--- src/rtl/demux_pkg.sv ---
// Shared constants and types for the 1-to-8 frame distributor.
package demux_pkg;

  localparam int WIDTH = 16;
  localparam int LANES = 8;

  // FILL collects words into lanes, HOLD presents the frame to the consumer
  typedef enum logic {
    FILL = 1'b0,
    HOLD = 1'b1
  } state_t;

  typedef logic [2:0] lane_idx_t;

  // One-hot lane mask bit for a given lane index
  function automatic logic [LANES-1:0] laneOneHot(input lane_idx_t idx);
    return LANES'(1) << idx;
  endfunction

endpackage

--- src/rtl/demux_lane_bank.sv ---
// Eight data registers plus the written-lane mask for one frame.
module demux_lane_bank
  import demux_pkg::*;
(
  input  logic                        clk,
  input  logic                        rst,
  input  logic                        i_we,
  input  lane_idx_t                   i_idx,
  input  logic [WIDTH-1:0]            i_data,
  input  logic                        i_clearMask,
  output logic [LANES-1:0][WIDTH-1:0] o_lanes,
  output logic [LANES-1:0]            o_mask,
  output logic                        o_oldBit
);

  logic [LANES-1:0][WIDTH-1:0] r_lanes;
  logic [LANES-1:0]            r_mask;

  // Lane data: cleared only by reset, otherwise kept until the lane is rewritten
  always_ff @(posedge clk) begin
    if (rst) begin
      r_lanes <= '0;
    end else if (i_we) begin
      r_lanes[i_idx] <= i_data;
    end
  end

  // Mask tracks which lanes were written since the last frame handoff
  always_ff @(posedge clk) begin
    if (rst || i_clearMask) begin
      r_mask <= '0;
    end else if (i_we) begin
      r_mask <= r_mask | laneOneHot(i_idx);
    end
  end

  assign o_lanes  = r_lanes;
  assign o_mask   = r_mask;
  assign o_oldBit = r_mask[i_idx];

endmodule

--- src/rtl/demux_1x8_16bit_frame.sv ---
// Registered 1-to-8 word distributor: fills eight lanes and hands the frame off.
module demux_1x8_16bit_frame
  import demux_pkg::*;
(
  input  logic             clk,
  input  logic             rst,
  input  logic [WIDTH-1:0] in_data,
  input  logic             in_valid,
  output logic             in_ready,
  input  logic             addr_mode,
  input  logic             s0,
  input  logic             s1,
  input  logic             s2,
  input  logic             flush,
  output logic [WIDTH-1:0] out1,
  output logic [WIDTH-1:0] out2,
  output logic [WIDTH-1:0] out3,
  output logic [WIDTH-1:0] out4,
  output logic [WIDTH-1:0] out5,
  output logic [WIDTH-1:0] out6,
  output logic [WIDTH-1:0] out7,
  output logic [WIDTH-1:0] out8,
  output logic [LANES-1:0] lane_mask,
  output logic             frame_valid,
  input  logic             frame_ready,
  output logic             dup_err
);

  state_t                      r_state;
  state_t                      w_nextState;
  lane_idx_t                   r_ptr;
  lane_idx_t                   w_idx;
  logic                        r_dupErr;
  logic                        w_accept;
  logic                        w_clearMask;
  logic                        w_oldBit;
  logic [LANES-1:0]            w_mask;
  logic [LANES-1:0]            w_nextMask;
  logic [LANES-1:0][WIDTH-1:0] w_lanes;

  assign w_accept   = in_valid & in_ready;
  assign w_idx      = addr_mode ? {s2, s1, s0} : r_ptr;
  assign w_nextMask = w_mask | (w_accept ? laneOneHot(w_idx) : '0);

  demux_lane_bank u_bank (
    .clk         (clk),
    .rst         (rst),
    .i_we        (w_accept),
    .i_idx       (w_idx),
    .i_data      (in_data),
    .i_clearMask (w_clearMask),
    .o_lanes     (w_lanes),
    .o_mask      (w_mask),
    .o_oldBit    (w_oldBit)
  );

  // State register
  always_ff @(posedge clk) begin
    if (rst) begin
      r_state <= FILL;
    end else begin
      r_state <= w_nextState;
    end
  end

  // Next state: complete or flushed-nonempty frame goes to HOLD, consumer take returns to FILL
  always_comb begin
    w_nextState = r_state;
    case (r_state)
      FILL: begin
        if (w_nextMask == '1 || (flush && w_nextMask != '0)) begin
          w_nextState = HOLD;
        end
      end
      HOLD: begin
        if (frame_ready) begin
          w_nextState = FILL;
        end
      end
      default: w_nextState = FILL;
    endcase
  end

  // Handshake outputs decoded purely from the state register
  always_comb begin
    in_ready    = (r_state == FILL);
    frame_valid = (r_state == HOLD);
    w_clearMask = (r_state == HOLD) && frame_ready;
  end

  // Lane pointer advances only on sequential accepts and rewinds on frame handoff
  always_ff @(posedge clk) begin
    if (rst || w_clearMask) begin
      r_ptr <= '0;
    end else if (w_accept && !addr_mode) begin
      r_ptr <= r_ptr + 3'd1;
    end
  end

  // Duplicate-write pulse raised the cycle after a word lands on an already-written lane
  always_ff @(posedge clk) begin
    if (rst) begin
      r_dupErr <= 1'b0;
    end else begin
      r_dupErr <= w_accept & w_oldBit;
    end
  end

  assign dup_err   = r_dupErr;
  assign lane_mask = w_mask;
  assign out1      = w_lanes[0];
  assign out2      = w_lanes[1];
  assign out3      = w_lanes[2];
  assign out4      = w_lanes[3];
  assign out5      = w_lanes[4];
  assign out6      = w_lanes[5];
  assign out7      = w_lanes[6];
  assign out8      = w_lanes[7];

endmodule

--- config.mk ---
export PLATFORM = ihp-sg13g2
export DESIGN_NAME = demux_1x8_16bit_frame
export DESIGN_NICKNAME = d
export VERILOG_FILES = /design/src/rtl/demux_pkg.sv /design/src/rtl/demux_lane_bank.sv /design/src/rtl/demux_1x8_16bit_frame.sv
export SDC_FILE = /design/constraint.sdc
export NUM_CORES = 1
export LEC_CHECK = 0
export BUFFER_PORTS_ARGS = -buffer_cell sg13g2_buf_4
export CAP_MARGIN = 5
export CORE_MARGIN = 18
export CORE_UTILIZATION = 25
export CTS_BUF_LIST = sg13g2_buf_16
export CTS_CLUSTER_DIAMETER = 120
export DETAILED_ROUTE_END_ITERATION = 8
export PLACE_DENSITY = 0.49
export SLEW_MARGIN = 20
export SYNTH_ARGS = -nofsm -noshare
export SYNTH_HDL_FRONTEND = slang
export SYNTH_SLANG_ARGS = --single-unit
export TNS_END_PERCENT = 1
--- constraint.sdc ---
create_clock -name clk -period 1.4 [get_ports clk]
set_input_delay 0.28 -clock clk [delete_from_list [all_inputs] [get_ports clk]]
set_output_delay 0.28 -clock clk [all_outputs]
set_load 0.01 [all_outputs]
==> results of run 1 <==
==> power by group <==
part | switching (mW) | internal (mW) | total (mW)
sequential | 0.0413 | 5.58 | 5.62
combinational | 0.322 | 0.229 | 0.551
clock | 1.83 | 5.09 | 6.93
total | 2.20 | 10.9 | 13.1
==> metrics by stage <==
step	total power, mW	setup WS [ns]	instance area, sq um	utilization (%)
after floorplan	5.95	0.132	12600	-
after global placement	6.22	0.000727	15000	32.9
after detailed placement	6.22	0.00323	15000	32.9
after CTS	13.2	0.148	17300	38.0
after global routing	13.4	0.0549	17300	38.0
final	13.1	0.159	17300	38.0
==> registers in the layout, summed over array words and instances (netlist names) <==
register	flops
frame_valid	1
dup_err	1
r_ptr	3
u_bank.o_mask	8
u_bank.o_lanes	128
==> final timing paths <==
path / startpoint / end / cells past startpoint
min reg2reg: u_bank.o_lanes[112]$_SDFFE_PP0P_ / u_bank.o_lanes[112]$_SDFFE_PP0P_ / 2
min: in_data[15] / u_bank.o_lanes[79]$_SDFFE_PP0P_ / 3
max reg2reg: r_ptr[1]$_SDFFE_PP0P_ / frame_valid$_SDFF_PP0_ / 7
max: r_ptr[1]$_SDFFE_PP0P_ / frame_valid$_SDFF_PP0_ / 7
==> worst reg2reg max path, delay by kind of cell, from the launching register on <==
family	cells	stage delay [ns]
AND/OR/NAND/NOR	3	0.38
AO/OA/AOI/OAI	3	0.36
flip-flops	1	0.21
buffers and inverters	1	0.16
==> routing by layer <==
layer   vias to the layer above  track usage (%)  wire length [microns]
Metal2                     2477             14.7                  15900
Metal3                       24             11.4                  14900
Metal1                     2905                -                      -
Metal5                        -                0                      6
Metal4                        2                0                     67
==> cell type report <==
class / count / area, sq um
tie cells: 141 / 1020
fillers: 2861 / 28200
flip-flops and latches: 141 / 6910
inverters: 8 / 43.5
multi-input cells: 458 / 3820
clock inverters: 13 / 70.8
repair buffers: 243 / 3200
clock buffers: 49 / 2220
==> cell usage in the layout (no fill, tap or decap), drive strengths merged <==
cell type	instances
mux4	2
a21oi	143
nor2b	2
nor4	2
o21ai	3
nand2	268
mux2	3
and4	1
and2	8
nand3	2
nor3	4
a22oi	1
a221oi	1
dfrbpq	141
nand4	1
a21o	1
tiehi	141
nor2	8
xor2	1
xnor2	2
inv	21
nand3b	2
buf	292
nand2b	3
==> cell families (layout without fill, tap and decap cells) <==
logic type | Yosys count | count (layout)
buffers and inverters | 71 | 313
other | 1 | 141
muxes | 5 | 5
DFF | 141 | 141
and+or+nand+nor | 301 | 301
AOI/OAI and AO/OA | 149 | 149
xor gates and xnor gates | 3 | 3
==> flow_summary.yaml, run 1 <==
run_status:
  status: "complete, but fails checks"
  violations: "max-fanout violations"
detailed_routing:
  avgRoutedWirePerCell_microns: 29.3
  vias: 5408
  avgViaCountPerCell: 5.14
  drcViolationCount: 0
  drt_iter0_drc: 185
  first_pass_iters: 4
  drt-total-wl_microns: 30800
  ant_nets: 0
worst_setup_path:
  cp-start-kind: "flip-flop"
  cpMaxStageDelayCell: "dfrbpq_1"
  crit_buf_inv: 1
  crit_type: "flip-flop to flip-flop"
  cp_top_family: "simple AND/OR/NAND/NOR gates"
  slowest_delay_ns: 0.21
  cp-end-kind: "flip-flop"
  worst-path-max-fanout: 5
  crit_top_cell: "a21oi_1"
  cp_cell_sequence: "nand2b_1, o21ai_1, buf_2, a21oi_1, nor4_1, nand3_1, a21oi_1"
  crit_required_ns: 1.56
  cp.arrival_ns: 1.40
  ff2ff_setup_slack_ns: 0.16
sta:
  whs_ns: 0.218
  hold_viol: 0
  worst_slew_pin_slew_ns: 0.230
  max_freq_mhz: 806
  setup-tns-final_ns: 0
  drv_fanout: 1
  fin_skew_ns: 0.00419
  period_share_pct: 88.6
  relSlewSlack_pct: 90.8
  rsz0062_at_grt: "no"
  maxSlewViolCount: 0
  setup_viol: 0
  fin_crit_ns: 1.24
pwr:
  p_per_area_nw_per_um2: 758
  power_leakage_nw: 1900
  vdd_drop_max_mv: 14.2
cts:
  cts_hold_buf: 0
  cts_buffers: 49
  clock_sinks: 141
  htree_num_levels: 5
  cts.clk_slew.worst_paths_ns: 0.02
  clock_path_buffers: 3
  clock-root-buffer: "buf_16"
  worstSkewPairLatency_ns: 0.28
  cts_setup_buffers: 0
  cts_resized: 0
  tritoncts: "done"
grt:
  grt_pass1_vias: 5729
  overflow: 0
  grt_usage_pct: 6.46
  antenna_found_initial: 0
  grt_pass1_wl_microns: 44800
  grt_max_degree: 17
layout:
  num_antenna_cells: 0
  drive_gt1_share_pct: 24.3
  area_growth_pct: 49.0
  fin_nets: 1067
  layoutNonFillerInstCount: 1053
hold_path:
  min_path_type: "primary input to flip-flop"
run:
  drv_cap: 0
logic_synthesis:
  synth_comb_area_leader: "simple AND/OR/NAND/NOR gates"
  synth-seq-cells: 141
  ys_top_cells_by_area: "dfrbpq_1 (60%), nand2_1 (16%), a21oi_1 (11%), buf_8 (3.0%), buf_1 (2.1%)"
  syn_area_per_cell_sq_um: 17.3
  yosys_most_used_dff: "dfrbpq_1"
  synth_top_area_share_pct: 59.5
  muxShareOfSynthArea_pct: 1.13
  synth_warnings: 1
  netlist_top_cells_count: "nand2_1 (260), a21oi_1 (143), dfrbpq_1 (141)"
  synthSimpleGateAreaFrac_pct: 19.7
  syn_inst: 671
  syn_area_sq_um: 11600
  synth-xor-area-share_pct: 0.375
  ys_seq_area_share_pct: 59.5
  synth_compound_area_share_pct: 11.7
  yosysMostFrequentCell: "nand2_1"
  synth.distinct_cells: 31
  synth_top_area_cell: "dfrbpq_1"
floorplanning:
  die_y_microns: 251
  initial_core_util_pct: 25.5
  tap_cells: 0
  rows: 56
  core-area_sq_um: 45500
  pin_count: 164
  dieArea_sq_um: 63200
  die_w_microns: 251
place:
  dpl.hpwl_microns: 23600
  port_buffers: 163
  dp.cells: 991
  globalplace.congestion: 0.521
(Power assumes the default switching activity.)
==> run 2: changes to the inputs <==
--- a/config.mk
+++ b/config.mk
@@ -13,6 +13,7 @@
 export CTS_CLUSTER_DIAMETER = 120
 export DETAILED_ROUTE_END_ITERATION = 8
 export PLACE_DENSITY = 0.49
+export RECOVER_POWER = 100
 export SLEW_MARGIN = 20
 export SYNTH_ARGS = -nofsm -noshare
 export SYNTH_HDL_FRONTEND = slang
==> run 2 against run 1 <==
Power down 0.34%. The flow still finishes with violations (max-fanout violations). Utilization down 0.99 points. Largest power group unchanged. Combinational power down 5.8%. Critical path type unchanged. Fmax down 3.4%.
==> flow_summary.yaml, run 2 (synthesized netlist as in run 1, its figures left out) <==
run_status:
  status: "complete, but fails checks"
  violations: "max-fanout violations"
worst_setup_path:
  endpoint: "u_bank.o_lanes[89]$_SDFFE_PP0P_"
  crit_type: "flip-flop to flip-flop"
  reg2reg_from: "r_ptr[1]$_SDFFE_PP0P_"
  reg2reg_to: "u_bank.o_lanes[89]$_SDFFE_PP0P_"
  cp-end-kind: "flip-flop"
  worst-path-max-fanout: 8
  crit_required_ns: 1.56
  r2r_cells: 7
  cp-start-kind: "flip-flop"
  ff2ff_setup_slack_ns: 0.12
  cp.arrival_ns: 1.44
  crit_path_start: "r_ptr[1]$_SDFFE_PP0P_"
grt:
  grt_usage_pct: 6.46
  grt_pass1_vias: 5729
  grt_pass1_wl_microns: 44800
  grt_max_degree: 17
  antenna_found_initial: 0
  overflow: 0
pwr:
  vdd_drop_max_mv: 14.5
  p_per_area_nw_per_um2: 776
  p_total_mw: 13.1
  power_leakage_nw: 1890
sta:
  fin_ws_ns: 0.115
  setup-tns-final_ns: 0
  setup_viol: 0
  drv_fanout: 1
  hold_viol: 0
  whs_ns: 0.219
  max_freq_mhz: 778
  maxSlewViolCount: 0
  worst_slew_pin_slew_ns: 0.250
  rsz0062_at_grt: "no"
  fin_crit_ns: 1.28
  relSlewSlack_pct: 90.0
  period_share_pct: 91.8
  fin_skew_ns: 0.00395
place:
  globalplace.congestion: 0.521
  placed_area_sq_um: 15000
  dp.cells: 991
  port_buffers: 163
  preCtsSetupSlack_ns: 0.00323
  dpl.hpwl_microns: 23600
layout:
  area_growth_pct: 45.1
  fin_nets: 1067
  ff_latch_area_sq_um: 6910
  stdcell_area_sq_um: 16800
  final_common_cell: "nand2_1"
  layoutNonFillerInstCount: 1053
  nFillCells: 2910
  drive_gt1_share_pct: 10.1
  fin_util_pct: 37.0
  final_cell_mix: "nand2_1 (263), a21oi_1 (143), dfrbpq_1 (141), tiehi (141), buf_1 (111)"
  multi_input_area_sq_um: 3810
  num_antenna_cells: 0
  largest_reg_flops: 128
cts:
  cts_hold_buf: 0
  clock_sinks: 141
  tritoncts: "done"
  worstSkewPairLatency_ns: 0.28
  clock_path_buffers: 3
  cts.clk_slew.worst_paths_ns: 0.02
  htree_num_levels: 5
  cts_resized: 0
  clock-root-buffer: "buf_16"
  cts_buffers: 49
  cts_setup_buffers: 0
run:
  drv_cap: 0
floorplanning:
  tap_cells: 0
  die_y_microns: 251
  pin_count: 164
  initial_core_util_pct: 25.5
  die_w_microns: 251
  rows: 56
  dieArea_sq_um: 63200
  core-area_sq_um: 45500
detailed_routing:
  drcViolationCount: 0
  first_pass_iters: 4
  avgViaCountPerCell: 5.16
  drt-total-wl_microns: 31000
  drt_iter0_drc: 195
  vias: 5437
  ant_nets: 0
  avgRoutedWirePerCell_microns: 29.5
hold_path:
  min_path_type: "primary input to flip-flop"
## run 2: changes by cell type in the layout (fill, tap and decap cells not counted), sizes merged
cell,previous run,this run
buf,292,209
dlygate4sd2,0,83
## run 2: cell type report
type / count / area share, %
Multi-Input combinational cell: 458 / 22.7
Clock inverter: 13 / 0.420
Timing Repair Buffer: 243 / 16.4
Tie cell: 141 / 6.08
Sequential cell: 141 / 41.0
Inverter: 8 / 0.259
Clock buffer: 49 / 13.2
## run 2: report_power, final
group | total (mW) | switching, mW | internal (mW)
Sequential | 5.62 | 0.0350 | 5.58
Combinational | 0.519 | 0.321 | 0.198
Clock | 6.92 | 1.83 | 5.09
## run 2: critical path, cell delays in order (launching register included)
cell and delay, ns:
dfrbpq_1 0.21, nand2b_1 0.10, o21ai_1 0.21, buf_1 0.17, nand2_2 0.14, buf_1 0.19, nand2_1 0.07, a21oi_1 0.06
## run 2: worst min path at each step
stage	start	to	slack, ns	depth (start not counted)
after floorplan	u_bank.o_lanes[0]$_SDFFE_PP0P_	u_bank.o_lanes[0]$_SDFFE_PP0P_	0.30	2
after global placement	u_bank.o_lanes[123]$_SDFFE_PP0P_	u_bank.o_lanes[123]$_SDFFE_PP0P_	0.29	2
after detailed placement	u_bank.o_lanes[123]$_SDFFE_PP0P_	u_bank.o_lanes[123]$_SDFFE_PP0P_	0.29	2
after CTS	in_data[1]	u_bank.o_lanes[113]$_SDFFE_PP0P_	0.19	3
after global routing	in_data[7]	u_bank.o_lanes[71]$_SDFFE_PP0P_	0.19	3
final	in_data[15]	u_bank.o_lanes[79]$_SDFFE_PP0P_	0.22	3
## run 2: metal layers
metal,track usage (%),routed length [microns],vias up
Metal2,14.7,15900,2514
Metal1,-,-,2903
Metal3,11.4,15100,20
Metal4,0,77,0
Metal5,0,0,-
==> run 3: changes to the inputs <==
--- a/config.mk
+++ b/config.mk
@@ -8,11 +8,12 @@
 export BUFFER_PORTS_ARGS = -buffer_cell sg13g2_buf_4
 export CAP_MARGIN = 5
 export CORE_MARGIN = 18
-export CORE_UTILIZATION = 25
-export CTS_BUF_LIST = sg13g2_buf_16
+export CORE_UTILIZATION = 28
+export CTS_BUF_LIST = sg13g2_buf_2
 export CTS_CLUSTER_DIAMETER = 120
+export CTS_CLUSTER_SIZE = 5
 export DETAILED_ROUTE_END_ITERATION = 8
-export PLACE_DENSITY = 0.49
+export PLACE_DENSITY = 0.53
 export RECOVER_POWER = 100
 export SLEW_MARGIN = 20
 export SYNTH_ARGS = -nofsm -noshare
==> run 3 against run 2 <==
First-iteration DRC count decreased by 10%. Utilization grew 0.22 points. Sequential power is 1% lower. The run still ends with max-fanout violations unresolved. Worst setup slack gained 0.024 ns.
==> flow_summary.yaml, run 3 (synthesized netlist as in run 1, its figures left out) <==
floorplanning:
  die_y_microns: 240
  rows: 53
  pin_count: 164
  die_w_microns: 240
  initial_core_util_pct: 28.5
  core-area_sq_um: 40700
  tap_cells: 0
  dieArea_sq_um: 57400
sta:
  hold_viol: 0
  setup-tns-final_ns: 0
  fin_crit_ns: 1.26
  setup_viol: 0
  max_freq_mhz: 793
  whs_ns: 0.0548
  period_share_pct: 90.0
  drv_fanout: 1
  rsz0062_at_grt: "no"
  maxSlewViolCount: 0
  worst_slew_pin_slew_ns: 0.195
  relSlewSlack_pct: 92.2
  fin_skew_ns: 0.0147
layout:
  area_growth_pct: 30.5
  largest_reg_flops: 128
  drive_gt1_share_pct: 10.6
  ff_latch_area_sq_um: 6910
  num_antenna_cells: 0
  nFillCells: 2695
  final_cell_mix: "nand2_1 (263), a21oi_1 (143), dfrbpq_1 (141), tiehi (141), buf_1 (116)"
  layoutNonFillerInstCount: 1060
  multi_input_area_sq_um: 3820
  fin_nets: 1074
  final_common_cell: "nand2_1"
  fin_util_pct: 37.2
cts:
  cts_buffers: 49
  clock_path_buffers: 3
  worstSkewPairLatency_ns: 0.43
  clock-root-buffer: "buf_2"
  cts.clk_slew.worst_paths_ns: 0.08
  htree_num_levels: 5
  clock_sinks: 141
  tritoncts: "done"
grt:
  grt_pass1_wl_microns: 44200
  overflow: 0
  antenna_found_initial: 0
  grt_usage_pct: 6.92
  grt_pass1_vias: 5649
  grt_max_degree: 17
run:
  drv_cap: 0
run_status:
  violations: "max-fanout violations"
  status: "complete, but fails checks"
detailed_routing:
  drcViolationCount: 0
  drt_iter0_drc: 175
  wl_metal2_microns: 14900
  dr_wl_metal4_microns: 448
  vias: 5437
  drt-total-wl_microns: 29900
  ant_nets: 0
  avgRoutedWirePerCell_microns: 28.2
  dr_wl_metal3_microns: 14500
  avgViaCountPerCell: 5.13
  first_pass_iters: 4
worst_setup_path:
  cp.arrival_ns: 1.57
  crit_type: "flip-flop to flip-flop"
  worst-path-max-fanout: 5
  crit_required_ns: 1.71
  cp-start-kind: "flip-flop"
  cp-end-kind: "flip-flop"
pwr:
  power_leakage_nw: 1630
  power_frac_clock_pct: 22.6
  p_int_mw: 6.45
  p_per_area_nw_per_um2: 520
  power_switching_mw: 1.41
  vdd_drop_max_mv: 9.66
  sw_frac_of_total_pct: 17.9
  p_comb_share_pct: 6.8
  p_seq_share_pct: 70.7
place:
  dpl.hpwl_microns: 22700
  globalplace.congestion: 0.534
  port_buffers: 163
  dp.cells: 992
hold_path:
  min_path_type: "primary input to flip-flop"
-- run 3: cell count changes in the layout (fill, tap and decap cells not counted), sizes merged --
cell,delta
dlygate4sd1,+3
buf,+10
dlygate4sd2,-10
dlygate4sd3,+4
-- run 3: metrics by stage --
stage | power (mW) | cell area [sq um] | setup WS (ns)
floorplan | 5.95 | 12600 | 0.132
global placement | 6.22 | 15000 | 0.0110
detailed placement | 6.23 | 15000 | -0.0170
CTS | 7.94 | 15600 | 0.0304
global route | 8.14 | 15100 | 0.0187
finish | 7.86 | 15100 | 0.139
-- run 3: power groups by stage --
stage / logic (mW) / registers [mW] / clock network (mW)
after detailed placement: 0.563 / 5.66 / 0
after global placement: 0.558 / 5.66 / 0
final: 0.531 / 5.56 / 1.77
after global routing: 0.598 / 5.55 / 1.99
after floorplan: 0.283 / 5.66 / 0
after CTS: 0.565 / 5.56 / 1.81
-- run 3: worst paths after layout --
check / from / to / slack (ns) / cells after the start
worst max-delay path: r_ptr[1]$_SDFFE_PP0P_ / frame_valid$_SDFF_PP0_ / 0.14 / 7
worst min-delay path: in_data[15] / u_bank.o_lanes[15]$_SDFFE_PP0P_ / 0.05 / 3
worst max register to register: r_ptr[1]$_SDFFE_PP0P_ / frame_valid$_SDFF_PP0_ / 0.14 / 7
worst min register to register: u_bank.o_lanes[48]$_SDFFE_PP0P_ / u_bank.o_lanes[48]$_SDFFE_PP0P_ / 0.30 / 2
-- run 3: cell type report --
| type | count | area share [%] |
|---|---|---|
| clock buffer | 49 | 2.94 |
| clock inverter | 13 | 0.468 |
| inverter | 8 | 0.288 |
| multi-input combinational | 458 | 25.2 |
| sequential | 141 | 45.6 |
| tie | 141 | 6.76 |
| timing repair buffer | 250 | 18.7 |
-- run 3: timing repair --
item	CTS	global route
setup buffers	0	2
hold buffers	0	4
setup endpoints to repair	0	21
resized for setup	0	1
endpoints found under the hold margin	0	6
-- run 3: metal layers --
layer | part of all wire, % | global-route usage (%) | up-vias
Metal1 | - | - | 2905
Metal2 | 50 | 15.9 | 2479
Metal3 | 49 | 12.0 | 53
Metal4 | 1.5 | 0.0840 | 0
Metal5 | 0 | 0 | -
-- run 3: critical path: stages, from the launching register on --
cell and delay (ns):
dfrbpq_1 0.25, mux2_1 0.16, nor2b_2 0.17, buf_1 0.10, nand2_1 0.13, o21ai_1 0.15
nand3_1 0.09, a21oi_1 0.09
